--- config.mk ---
export PLATFORM = asap7
export DESIGN_NAME = user_project_io_bridge
export DESIGN_NICKNAME = d
export VERILOG_FILES = /design/src/rtl/user_project_io_bridge.sv
export SDC_FILE = /design/constraint.sdc
export NUM_CORES = 1
export LEC_CHECK = 0
export BUFFER_PORTS_ARGS = -buffer_cell BUFx2_ASAP7_75t_R
export CAP_MARGIN = 20
export CORE_ASPECT_RATIO = 2
export CORE_MARGIN = 1.5
export CORE_UTILIZATION = 30
export CORNER = TC
export DETAILED_ROUTE_END_ITERATION = 12
export SLEW_MARGIN = 10
export SYNTH_ARGS = -nofsm -noshare
export SYNTH_HDL_FRONTEND = slang
export SYNTH_SLANG_ARGS = --single-unit
--- constraint.sdc ---
# times in ps, capacitances in fF
create_clock -name UserCLK -period 260 [get_ports UserCLK]
set_clock_uncertainty 20 [all_clocks]
set_input_delay 39 -clock UserCLK [delete_from_list [all_inputs] [get_ports UserCLK]]
set_output_delay 39 -clock UserCLK [all_outputs]
set_load 5 [all_outputs]
--- src/rtl/user_project_io_bridge.sv ---
// rtl/user_project_io_bridge.sv - per-channel bypass/registered/synchronised/debounced IO bridge
module user_project_io_bridge #(
  parameter int NUM_CH   = 16,
  parameter int DEBOUNCE = 4,
  localparam int CNT_W   = $clog2(DEBOUNCE + 1)
) (
  input  logic                  UserCLK,
  input  logic                  UserRST,
  input  logic [2*NUM_CH-1:0]   ConfigBits,
  input  logic [NUM_CH-1:0]     UIN,
  output logic [NUM_CH-1:0]     UOUT,
  output logic [NUM_CH-1:0]     UOE,
  input  logic [NUM_CH-1:0]     FIN,
  input  logic [NUM_CH-1:0]     FOE,
  output logic [NUM_CH-1:0]     FOUT
);

  localparam logic [1:0] MODE_BYPASS = 2'd0;
  localparam logic [1:0] MODE_REG    = 2'd1;
  localparam logic [1:0] MODE_SYNC   = 2'd2;
  localparam logic [1:0] MODE_DEB    = 2'd3;

  localparam logic [CNT_W-1:0] CNT_MAX = CNT_W'(DEBOUNCE - 1);
  localparam logic [CNT_W-1:0] CNT_ONE = CNT_W'(1);

  for (genvar i = 0; i < NUM_CH; i++) begin : g_ch
    logic [1:0]       mode;
    logic             r1;
    logic             s1;
    logic             s2;
    logic             d;
    logic [CNT_W-1:0] cnt;
    logic             out_q;
    logic             oe_q;
    logic             fout_c;
    logic             uout_c;
    logic             uoe_c;

    assign mode = ConfigBits[2*i +: 2];

    // Inbound capture flops run in every mode so a mode switch sees live data.
    always_ff @(posedge UserCLK) begin
      if (UserRST) begin
        r1 <= 1'b0;
        s1 <= 1'b0;
        s2 <= 1'b0;
      end else begin
        r1 <= UIN[i];
        s1 <= UIN[i];
        s2 <= s1;
      end
    end

    // Debounce: d only moves after s2 disagrees for DEBOUNCE cycles; outside
    // debounce mode d shadows s2 so entering the mode never glitches.
    always_ff @(posedge UserCLK) begin
      if (UserRST) begin
        d   <= 1'b0;
        cnt <= '0;
      end else if (mode != MODE_DEB) begin
        d   <= s2;
        cnt <= '0;
      end else if (s2 == d) begin
        cnt <= '0;
      end else if (cnt == CNT_MAX) begin
        d   <= s2;
        cnt <= '0;
      end else begin
        cnt <= cnt + CNT_ONE;
      end
    end

    // Outbound data and enable share one register stage to stay aligned.
    always_ff @(posedge UserCLK) begin
      if (UserRST) begin
        out_q <= 1'b0;
        oe_q  <= 1'b0;
      end else begin
        out_q <= FIN[i];
        oe_q  <= FOE[i];
      end
    end

    // Mode selects which source drives each output; bypass stays combinational.
    always_comb begin
      fout_c = UIN[i];
      uout_c = FIN[i];
      uoe_c  = FOE[i];
      case (mode)
        MODE_REG:  fout_c = r1;
        MODE_SYNC: fout_c = s2;
        MODE_DEB:  fout_c = d;
        default:   fout_c = UIN[i];
      endcase
      if (mode != MODE_BYPASS) begin
        uout_c = out_q;
        uoe_c  = oe_q;
      end
    end

    assign FOUT[i] = fout_c;
    assign UOUT[i] = uout_c;
    assign UOE[i]  = uoe_c;
  end

endmodule

Word level (Yosys, flattened, before mapping) --
Cells that the tools add are included.
Word-level totals: register bits after elaboration 128, bits in latches 0, bits in writable memories 0, memory bits (read-only) 0, word-level logic and storage cells 384, memories kept 0
Operators by class: add/subtract/negate cells 16, multipliers 0, divide/modulo/power cells 0, $lt $le $gt $ge 0, equality and inequality tests 112, shift-type cells 0, muxes and demuxes 96, bitwise gates (word level) 0, reductions and logical operators 64
Operators with widths (count):
- $mux 1 | 80
- $eq 2x2->1 const B | 32
- $ne 2x2->1 const B | 32
- $reduce_bool 2->1 | 32
- $reduce_or 4->1 | 16
- $add 3x1->3 const B | 16
- $eq 3x2->1 const B | 16
- $pmux 1 s3 | 16
- $eq 2x1->1 const B | 16
- $reduce_and 2->1 | 16
- $eq 1x1->1 | 16

Longest topological paths before layout --
Gate-level depths: netlist (run 1).
depth in word-level cells 4, gate-level depth with buffers 5, mapped depth without buffers 4

Worst setup path before layout (run 1) --
No wires, ideal clock.
kind register -> output, from reg g_ch[0].d, to out FOUT[0], arrival 143.2 ps, path slack 57.8 ps, cell stages (with the launch flop) 5, path buffers 1, cell sequence DFFHQNx1 AND2x2 AO21x1 AOI21x1 BUFx2
On the way: cells in the longest elaborated chain, start to end 1
RTL lines:
- start: declaration | line 31 | logic d;
- start signal: assignment | line 58 | d <= 1'b0;
- start signal: assignment | line 61 | d <= s2;
- start signal: assignment | line 66 | d <= s2;
- $pmux 1 s3 | line 89 | case (mode)
- end: declaration | line 15 | output logic [NUM_CH-1:0] FOUT
No other way between the ends.

Worst setup path in the final report (run 1) --
from reg g_ch[5].d, to out FOUT[5]
On the way: cells in the longest elaborated chain, start to end 1
RTL lines (line):
- start: declaration | 31
- start signal: assignment | 58
- start signal: assignment | 61
- start signal: assignment | 66
- $pmux 1 s3 | 89
No other way between the ends.

==> results of run 1 <==
## cells by family after synthesis
group | after synthesis | share of synthesized area
AO/OA/AOI/OAI | 112 | 0.139
flip-flops | 128 | 0.436
AND/OR/NAND/NOR | 256 | 0.274
buffers and inverters | 123 | 0.0909
XOR/XNOR | 32 | 0.0599
## final timing paths
path,endpoint,start,cells past startpoint
setup / recovery,FOUT[5],g_ch[5].d,4
hold / removal,g_ch[10].cnt[1],ConfigBits[21],4
setup reg to reg,g_ch[11].cnt[2],g_ch[11].d,5
hold reg to reg,g_ch[1].s2,g_ch[1].s1,1
## timing repair
item,in CTS,in global routing
hold endpoints to repair,88,0
pin swaps,16,4
gates cloned,0,0
resized for setup,16,19
setup endpoints to repair,16,35
setup buffers,14,9
hold buffers,189,0
## state kept, by name, indices dropped and copies added (netlist names)
register / cells
g_ch.oe_q: 16
g_ch.d: 16
g_ch.s2: 16
g_ch.cnt: 48
g_ch.s1: 16
g_ch.out_q: 16
## per-layer routing
metal	vias up	global-route usage	share of wire
M7	-	0	0
M6	0	0	0
M5	0	0.0228	0.032
M4	49	0.0259	0.096
M3	219	0.0936	0.43
M2	3197	0.118	0.44
M1	2655	-	-
## final cells by class
cell class              count  area (µm²)
clock buffers              32        7.41
flip-flops and latches    128        37.3
fillers                  1311         163
repair buffers            342        25.8
multi-input cells         400        40.5
inverters                  65        2.99
well taps                 176        5.13
## Yosys cell counts
master / n
DFFHQNx1_ASAP7_75t_R: 128
NOR2x1_ASAP7_75t_R: 16
OR2x2_ASAP7_75t_R: 32
AO21x1_ASAP7_75t_R: 16
AND4x1_ASAP7_75t_R: 6
AOI21x1_ASAP7_75t_R: 16
OA211x2_ASAP7_75t_R: 32
AND2x4_ASAP7_75t_R: 12
INVx1_ASAP7_75t_R: 64
BUFx12f_ASAP7_75t_R: 3
OA21x2_ASAP7_75t_R: 48
BUFx2_ASAP7_75t_R: 55
AND4x2_ASAP7_75t_R: 10
INVx11_ASAP7_75t_R: 1
AND3x1_ASAP7_75t_R: 32
XOR2x2_ASAP7_75t_R: 32
NAND2x1_ASAP7_75t_R: 64
AND2x2_ASAP7_75t_R: 84
## through the flow
stage	setup slack (ps)	TNS (ps)
6_report	-20.6	-239
5_1_grt	-30.4	-380
4_1_cts	-29.6	-289
3_5_place_dp	35.6	0
3_3_place_gp	38.5	0
2_1_floorplan	57.8	0
## critical path: stages (launching register included)
cell and delay, ps:
DFFHQNx1_ASAP7_75t_R 57, AND2x2_ASAP7_75t_R 26, AO21x1_ASAP7_75t_R 23, AOI21x1_ASAP7_75t_R 12, BUFx3_ASAP7_75t_R 24
## report_power, final
part / leakage [µW] / internal, µW / switching [µW]
Combinational: 0.0685 / 158 / 127
Sequential: 0.0286 / 605 / 12.3
Clock: 0.0112 / 579 / 260
Total: 0.108 / 1340 / 399
==> results.txt, run 1 <==
The share of post-route cells with drive strength above 1 is 0.646. The worst hold-check path type is input port to flop. During placement, the flow inserted port buffers numbering 129. The initial utilization of the core area, before any placement, comes to 0.303.

Leaving out fill and tap cells, the most frequent cell in the layout is BUFx2_ASAP7_75t_R. After the flow finishes, the layout carries non-filler instances totaling 1143. The full die area is 402 µm².

The total count of max-transition violations in the final report came to 0. Entering global routing, the biggest net connects 81 pins. The number of buffers between clock root and the deepest sink came out at 2. The height of the chip is 26.9 µm. Of the synthesized area, sequential elements account for 0.436. The number of warnings reported in the yosys synthesis log is 1.

The power density over cell area is 14600 mW/mm². The first routing iteration left 130 violations. The final hold violation count was 0.

The mean cell area of the mapped netlist is 0.132 µm². The final reports fail on setup timing. The number of vias after detailed routing is 6120. Timing would allow up to 3.56 GHz. The first global-routing pass estimated 2810 µm of wire. For this block, wires on M2 add up to 742 µm. The worst setup path is captured at a primary output. Setup repair after global routing could not meet its margin everywhere.

The post-detailed-route wirelength per cell is 1.46 µm. The number of nets with antenna violations after detailed routing came out at 0. After synthesis the netlist holds a flip-flop and latch count of between 100 and 150. The post-route total power is around 1700 µW. The H-tree generated during clock tree synthesis spans 4 levels. The worst path required time is 201 ps. The flow ran to the end, but the final reports show violations. At the later pin of the worst-skew pair, clock insertion delay measures between 70 and 80 ps. In the layout the commonest cells are BUFx2_ASAP7_75t_R, DFFHQNx1_ASAP7_75t_R, AND2x2_ASAP7_75t_R, INVx1_ASAP7_75t_R, NAND2x1_ASAP7_75t_R. The core outline area came out at 282 µm². The number of instances in the synthesized netlist came out at 651.

After detailed routing, the M3 layer carries around 710 µm of wire. The M4 wire length came out at 160 µm. For this run, the total global-route usage over all layers was measured as 0.0527.

The final count of negative-setup-slack endpoints is 16. The post-synthesis net count came out at 733. The maximum vdd drop is 4590 µV. The cell area after synthesis came out at roughly 86 µm². The width of the die came out at roughly 15 µm. The post-detailed-route via-to-cell ratio came out at 5.35. The worst slew margin relative to its limit is 0.755. The sort of element at the start of the critical path is a flop. The worst hold-check slack is 1.60 ps. In the final design database the tool counted 1036 nets. Of all cell types, the one taking the most synthesized area is DFFHQNx1_ASAP7_75t_R. The transition at the pin with the smallest max-transition slack came out at 78.3 ps. The standard-cell row count is 88. Ranked by total cell area, the synthesized netlist is headed by DFFHQNx1_ASAP7_75t_R, AND2x2_ASAP7_75t_R, NAND2x1_ASAP7_75t_R, XOR2x2_ASAP7_75t_R, OA21x2_ASAP7_75t_R. The DRC violation count after routing came out at 0. The clock tree root buffer cell is BUFx8_ASAP7_75t_R. The setup slack of the most critical reg-to-reg path is 43 ps. The number of diodes added for antenna fixing came out at 0. The static leakage power came out at 0.108 µW. The number of global-route vias before repair is just over 6k.

The congestion estimate from routability-driven global placement came to 0.544. TritonCTS built the clock tree. The half-perimeter wire length after placement came out at roughly 1100 µm. Of all nets on the critical path, the largest fanout is 3. The final cycle utilization of the critical path came out at 1.08. The number of iterations in the first detailed-routing pass came out at 4. The leftover overflow at the end of global routing came out at 0.

The placed standard-cell area came out at around 95 µm². For the finished layout, the period the worst path requires is 281 ps. Relative to the synthesized area, the layout overhead comes to 39.2%. The clock-pin slew on the worst setup and hold paths came out at 12 ps.

The final design utilization came out at 0.422. In this run the count of I/O pins placed on the die edge is 130. After routing the design area is 119 µm².

The arrival time at the worst endpoint came out at 222 ps. After detailed routing, the total wire length is ~1700 µm. The number of buffers added by the clock tree synthesis step is 17. The top cell type's share of synthesized area is 0.436.

The count of placed standard cells including taps is 899. By startpoint and endpoint, the worst setup path is classified as flop to primary output. The distinct cell type count after synthesis came out at 18. The sink count of the clock tree came out at 128. The worst-case setup margin in the final layout is -20.6 ps.

The max capacitance violation total is 0.
(Power assumes the default switching activity.)
==> run 2, diff against run 1 <==
==> constraint.sdc (replaced) <==
# times in ps, capacitances in fF
create_clock -name UserCLK -period 260 [get_ports UserCLK]
set_clock_uncertainty 20 [all_clocks]
set_input_delay 26 -clock UserCLK [delete_from_list [all_inputs] [get_ports UserCLK]]
set_output_delay 26 -clock UserCLK [all_outputs]
set_load 5 [all_outputs]
==> run 2 against run 1 <==
Against the previous run: worst hold slack got worse by 0.056 ps; the run still ends with setup timing unresolved; core utilization increased by 1.6 points; final cell count increased by 5.5%; clock power increased by 3.8%; worst setup slack improved by 15 ps; flip-flop and latch count unchanged; largest power group unchanged; power increased by 2.4%; highest routed layer unchanged; critical path depth unchanged; global-route usage about the same.
==> results.txt, run 2 (synthesis results as in run 1) <==
The run finished, with violations left. The checks that failed: setup timing. The max capacitance violation total is 0 (unchanged). The maximum vdd drop came out at 4670 µV (+1.8%). The arrival time at the worst endpoint is 219 ps (-2 ps).

Leaving out fill and tap cells, the most frequent cell in the layout is BUFx2_ASAP7_75t_R. The total count of max-transition violations in the final report came out at 0 (unchanged). The routability congestion estimate from global placement came out at 0.549 (+0.92%). The number of buffers added by the clock tree synthesis step came out at 17 (unchanged).

The worst-case setup margin in the final layout came out at -5.44 ps (+15.2 ps). The source-to-sink clock delay at the later pin of the worst-skew pair is 80 ps (about the same). The minimum clock period was 265 ps (-15.2 ps). The worst path required time is 214 ps (+13 ps). The post-detailed-route via-to-cell ratio came out at 5.33 (-0.44%). The power density over cell area is 14400 mW/mm² (-1.4%).

The final-layout fill cell count is 1344 (+2.5%). The number of buffers between clock root and the deepest sink is 2 (unchanged). Setup repair after global routing could not meet its margin everywhere. The leftover overflow at the end of global routing is 0 (unchanged). The worst setup path is captured at a primary output. The final count of negative-setup-slack endpoints came out at 11 (-5). The worst slew margin relative to its limit is 0.753 (-0.00265). The final cycle utilization of the critical path was 1.02 (-0.0584). The relative area change from synthesis to final layout is 44.5%.

The global routing usage summed across all routing layers is 0.0524 (-0.000301). The overall routed net length is 1740 µm (+4.3%). The width of the die came out at 14.9 µm (unchanged). The final net count came out at 1099 (+6.1%). The relative contribution of combinational cells to total power is 0.165 (about the same). The sort of element at the start of the critical path is a flop. The depth of the worst hold-timing path came to 5 (+1).

The final hold violation count came out at 0 (unchanged). The part of the total power dissipated in the clock network came out at 0.488 (+0.006). The setup slack of the most critical reg-to-reg path is 33 ps (-10 ps).

The clock-pin slew on the worst setup and hold paths came out at 12 ps (about the same). The switching portion of total power was 0.233 (+0.00328). The delay of the slowest critical-path stage came out at 54 ps (-3 ps). The share of post-route cells with drive strength above 1 is 0.668 (+0.0216). The maximum level of the CTS H-tree is 4 (unchanged).

The count of input and output buffers came out at 129 (unchanged). In the layout the commonest cells are BUFx2_ASAP7_75t_R, DFFHQNx1_ASAP7_75t_R, AND2x2_ASAP7_75t_R, INVx1_ASAP7_75t_R, NAND2x1_ASAP7_75t_R. The pre-CTS setup slack came out at 59.0 ps (+23.4 ps). The starting density of the core is 0.303 (unchanged).

The post-route total power is 1780 µW (+2.4%). The number of iterations in the first detailed-routing pass came to 2 (-2). The initial detailed-routing violation count is 70 (-46%). The full die area came out at 402 µm² (unchanged).

The register with the most flip-flops in the final layout is g_ch.cnt. The critical path is of the flop to primary output type. The number of vias after detailed routing came out at 6429 (+5.0%). The endpoint of the lowest-slack register-to-register path is g_ch[2].cnt[2]. The height of the chip is 26.9 µm (unchanged). The I/O pin count is 130 (unchanged). The depth of the worst register-to-register path is 6 (+1). The number of nets with antenna violations after detailed routing is 0 (unchanged). The core outline area is 282 µm² (unchanged). Walking the worst path, the cells encountered are AND2x2, AO21x1, AOI21x1, BUFx3.

The number of flip-flops under the largest register name is 48 (unchanged). The maximum number of pins on one net before global-route repair is 81 (unchanged). The routed wire length on M3 is 760 µm (+6.9%).

The tightest min-delay check is of the input port to flop type. The half-perimeter wire length after placement came out at 1140 µm (+1.4%). The transition at the pin with the smallest max-transition slack is 79.1 ps (+0.849 ps). The post-detailed-route wirelength per cell is 1.44 µm (-1.1%). The sink count of the clock tree came out at 128 (unchanged).

The clock tree root buffer cell is BUFx8_ASAP7_75t_R. For hold timing, the worst endpoint is g_ch[13].out_q. The static leakage power came out at 0.113 µW (+4.7%). The global-route wire length before repair is 2770 µm (-1.1%).

The internal power consumption came out at 1370 µW (+2.0%). The final design utilization came out at 0.438 (+0.0163). The largest fanout on the critical path came out at 2 (-1). The M4 wire length came to 171 µm (+6.9%). In this run the critical register-to-register path is launched from g_ch[2].d. The number of global-route vias before repair came to 6215 (+1.1%).

The switching power is 415 µW (+3.9%). The TritonCTS clock tree is done. The slowest stage of the critical path belongs to the cell DFFHQNx1_ASAP7_75t_R. The DRC violation count after routing is 0 (unchanged). The part of the power in registers was 0.346 (-0.009).

The maximum clock rate came out at 3.77 GHz (+5.7%). The number of diodes added for antenna fixing is 0 (unchanged). The standard-cell row count is 88 (unchanged). The M2 routed wirelength after detailed routing is 755 µm (+1.8%). The launch point of the worst hold path is FIN[13].
==> run 2: worst max path at each step <==
stage / start / to / cells after the start
2_1_floorplan: g_ch[0].d / FOUT[0] / 4
3_3_place_gp: UserRST / g_ch[10].cnt[2] / 4
3_5_place_dp: UserRST / g_ch[11].cnt[2] / 4
4_1_cts: g_ch[4].d / FOUT[4] / 4
5_1_grt: g_ch[7].d / FOUT[7] / 4
6_report: g_ch[7].d / FOUT[7] / 4
==> run 2: stage by stage <==
| stage | instances | hold WS, ps | setup TNS (ps) | instance area, µm² |
|---|---|---|---|---|
| floorplan | 651 | 12.0 | 0 | 85.6 |
| global placement | 899 | 30.3 | 0 | 95.4 |
| detailed placement | 899 | 30.4 | 0 | 95.4 |
| CTS | 1140 | -28.8 | -66.4 | 119 |
| global route | 1206 | 0.0512 | -160 | 124 |
| finish | 1206 | 1.54 | -29.6 | 124 |
==> run 2: critical path: cells and delay by family, from the launching register on <==
kind	cells	cell delay, ps
AO/OA/AOI/OAI	2	36
buffers and inverters	1	25
flip-flops	1	54
AND/OR/NAND/NOR	1	25
==> run 2: layout make-up <==
| type | count | area (µm²) | share of cell area |
|---|---|---|---|
| Clock buffer | 28 | 7.39 | 0.0597 |
| Timing Repair Buffer | 405 | 30.1 | 0.243 |
| Inverter | 65 | 2.99 | 0.0242 |
| Multi-Input combinational cell | 400 | 40.5 | 0.327 |
| Clock inverter | 4 | 0.321 | 0.00259 |
| Tap cell | 176 | 5.13 | 0.0415 |
| Sequential cell | 128 | 37.3 | 0.302 |
==> run 2: repair_timing <==
item,in CTS,in global routing
endpoints found under the hold margin,104,52
setup buffers,17,5
gates resized for setup,16,0
hold buffers,192,61
pin swaps,16,7
endpoints found under the setup margin,16,16
==> run 2: routing by layer <==
layer	track usage	vias up	share of wire
M6	0	0	0
M3	0.0925	239	0.44
M1	-	2781	-
M7	0	-	0
M5	0.0202	0	0.031
M2	0.116	3363	0.43
M4	0.0305	46	0.098
==> run 2: power groups by stage <==
stage / registers [µW] / logic [µW] / clock network [µW]
3_5_place_dp: 634 / 221 / 0
6_report: 617 / 295 / 871
4_1_cts: 617 / 279 / 884
5_1_grt: 618 / 309 / 903
2_1_floorplan: 632 / 183 / 0
3_3_place_gp: 634 / 220 / 0
==> run 3, diff against run 2 <==
clock period = 295 ps   (was 260 ps; I/O delays follow)
==> run 3 against run 2 <==
Against the previous run: the run now ends clean; cell area is 3.7% lower; wire length is 4.5% lower; worst setup slack better by 18 ps; critical path type unchanged; largest cell class unchanged.
==> results.txt, run 3 (synthesis results as in run 1) <==
The max capacitance violation total is 0 (unchanged). The design area is 119 µm² (-3.7%). The largest fanout on the critical path is 3 (+1).

The full die area came out at 402 µm² (unchanged). The final count of negative-setup-slack endpoints is 0 (-11). The share of post-route cells with drive strength above 1 is 0.650 (-0.0180).

The maximum clock rate came out at 3.54 GHz. The post-detailed-route wirelength per cell was 1.44 µm (about the same). The maximum number of pins on one net before global-route repair came out at 81 (unchanged).

The overall routed net length came to 1660 µm (-4.5%). The relative area change from synthesis to final layout is 39.2%. The static leakage power was 0.107 µW (-5.8%). The maximum vdd drop is 4070 µV (-13%). The count of input and output buffers is 129 (unchanged).

The worst path required time is 246 ps (+32 ps). The number of flip-flops under the largest register name is 48 (unchanged). The M4 wire length is 160 µm (-6.4%). The worst setup path is captured at a primary output. The source-to-sink clock delay at the later pin of the worst-skew pair came out at 78 ps (-2 ps). The core outline area is 282 µm² (unchanged). The I/O pin count is 130 (unchanged). The DRC violation count after routing is 0 (unchanged).

Traced cell by cell, the critical path runs through AND2x2, AO21x1, AOI21x1, BUFx2. The number of iterations in the first detailed-routing pass is 4 (+2). The leading cell type in the layout, fill and taps excluded is BUFx2_ASAP7_75t_R.

The sink count of the clock tree came out at 128 (unchanged). The number of buffers and inverters on the critical path is 1 (unchanged). More flip-flops sit in one register than any other, and that register is g_ch.cnt. The number of buffers added by the clock tree synthesis step came to 17 (unchanged). The M2 routed wirelength after detailed routing is 722 µm (-4.4%).

The global routing usage summed across all routing layers is 0.0514 (-0.000920). The clock tree root buffer cell is BUFx8_ASAP7_75t_R. The number of buffers between clock root and the deepest sink was 2 (unchanged). The number of vias after detailed routing came out at 6161 (-4.2%). The power density over cell area came out at 12800 mW/mm² (-11%). The global-route wire length before repair is 2710 µm (-2.2%). The standard-cell row count came to 88 (unchanged).

The final cycle utilization of the critical path is 0.959. The slowest cell on the critical path is DFFHQNx1_ASAP7_75t_R. The flow ran to the end, and the final reports show no timing, DRC or antenna violations.

The total count of max-transition violations in the final report is 0 (unchanged). The placed standard-cell area is 95.4 µm² (unchanged). Setup repair after global routing left no endpoint under its margin.

The number of nets with antenna violations after detailed routing is 0 (unchanged). The worst setup path is launched from a flop. The height of the chip is 26.9 µm (unchanged). The worst slew margin relative to its limit came out at 0.749 (-0.00336).

The starting density of the core came out at 0.303 (unchanged). After layout, the minimum clock period comes to 283 ps. Leaving out fill and tap cells, the most frequent cells in the layout are BUFx2_ASAP7_75t_R, DFFHQNx1_ASAP7_75t_R, AND2x2_ASAP7_75t_R, INVx1_ASAP7_75t_R, NAND2x1_ASAP7_75t_R. On the critical path the largest part of the delay comes from flip-flops. The half-perimeter wire length after placement came out at 1130 µm (-0.31%). The number of diodes added for antenna fixing is 0 (unchanged).

The routability congestion estimate from global placement came out at 0.549 (about the same). The final hold violation count came out at 0 (unchanged). The initial detailed-routing violation count is 64 (-8.6%). The transition at the pin with the smallest max-transition slack came out at 80.2 ps (+1.07 ps). The post-detailed-route via-to-cell ratio came out at 5.34 (+0.24%). The TritonCTS clock tree is done. The final net count is 1048 (-4.6%). The width of the die came out at 14.9 µm (unchanged). The type of the worst setup path is flop to primary output. The number of global-route vias before repair came out at 6012 (-3.3%). The maximum level of the CTS H-tree was 4 (unchanged). The clock-pin slew on the worst setup and hold paths came out at 12 ps (about the same). The leftover overflow at the end of global routing is 0 (unchanged).

The arrival time at the worst endpoint came out at 233 ps (+14 ps). The worst hold-check path type is input port to flop. The total negative slack is 0 ps (+29.6 ps). The delay of the slowest critical-path stage is 61 ps (+7 ps). In this run the top signal layer used is M5. The routed wire length on M3 is 728 µm (-4.2%).

The number of gates resized after CTS is 0 (-16).
run 3: worst reg2reg max path, stage delays in order, from the launching register on:
cell and delay (ps):
DFFHQNx1_ASAP7_75t_R 60, XOR2x2_ASAP7_75t_R 40, AND2x4_ASAP7_75t_R 20, AND4x2_ASAP7_75t_R 34, BUFx2_ASAP7_75t_R 18
run 3: layout make-up:
| class | instances | area (µm²) |
|---|---|---|
| Timing Repair Buffer | 354 | 25.8 |
| Clock buffer | 29 | 7.29 |
| Fill cell | 1340 | 163 |
| Sequential cell | 128 | 37.3 |
| Tap cell | 176 | 5.13 |
| Clock inverter | 1 | 0.0729 |
| Multi-Input combinational cell | 400 | 40.5 |
| Inverter | 65 | 2.99 |
run 3: repair_timing:
| action | 4_1_cts | 5_1_grt |
|---|---|---|
| setup buffers | 0 | 0 |
| endpoints found under the hold margin | 96 | 22 |
| hold buffers | 190 | 34 |
run 3: final timing paths:
| kind | cells after the start | from | endpoint | slack, ps |
|---|---|---|---|---|
| worst max-delay path | 4 | g_ch[6].d | FOUT[6] | 12 |
| worst min-delay path | 3 | UserRST | g_ch[4].s2 | 0.9 |
| worst max register to register | 4 | g_ch[14].d | g_ch[14].cnt[2] | 88 |
| worst min register to register | 1 | g_ch[4].s1 | g_ch[4].s2 | 29 |
run 3: metal layers:
layer	global-route usage	up-vias
M1	-	2677
M2	0.112	3197
M3	0.0929	241
M4	0.0284	46
M5	0.0209	0
M6	0	0
M7	0	-
run 3: power by group:
| group | switching [µW] | internal, µW |
|---|---|---|
| Clock | 227 | 512 |
| Sequential | 12.7 | 534 |
| Combinational | 109 | 132 |
run 3: stage by stage:
| stage | hold slack [ps] | instances | utilization | power [µW] | worst slack (ps) |
|---|---|---|---|---|---|
| 6_report | 0.861 | 1153 | 0.422 | 1530 | 12.2 |
| 5_1_grt | 0.656 | 1153 | 0.422 | 1570 | 2.30 |
| 4_1_cts | -26.7 | 1119 | 0.413 | 1540 | 8.81 |
| 3_5_place_dp | 33.9 | 899 | 0.338 | 753 | 89.2 |
| 3_3_place_gp | 33.6 | 899 | 0.338 | 752 | 91.7 |
| 2_1_floorplan | 15.5 | 651 | - | 718 | 102 |
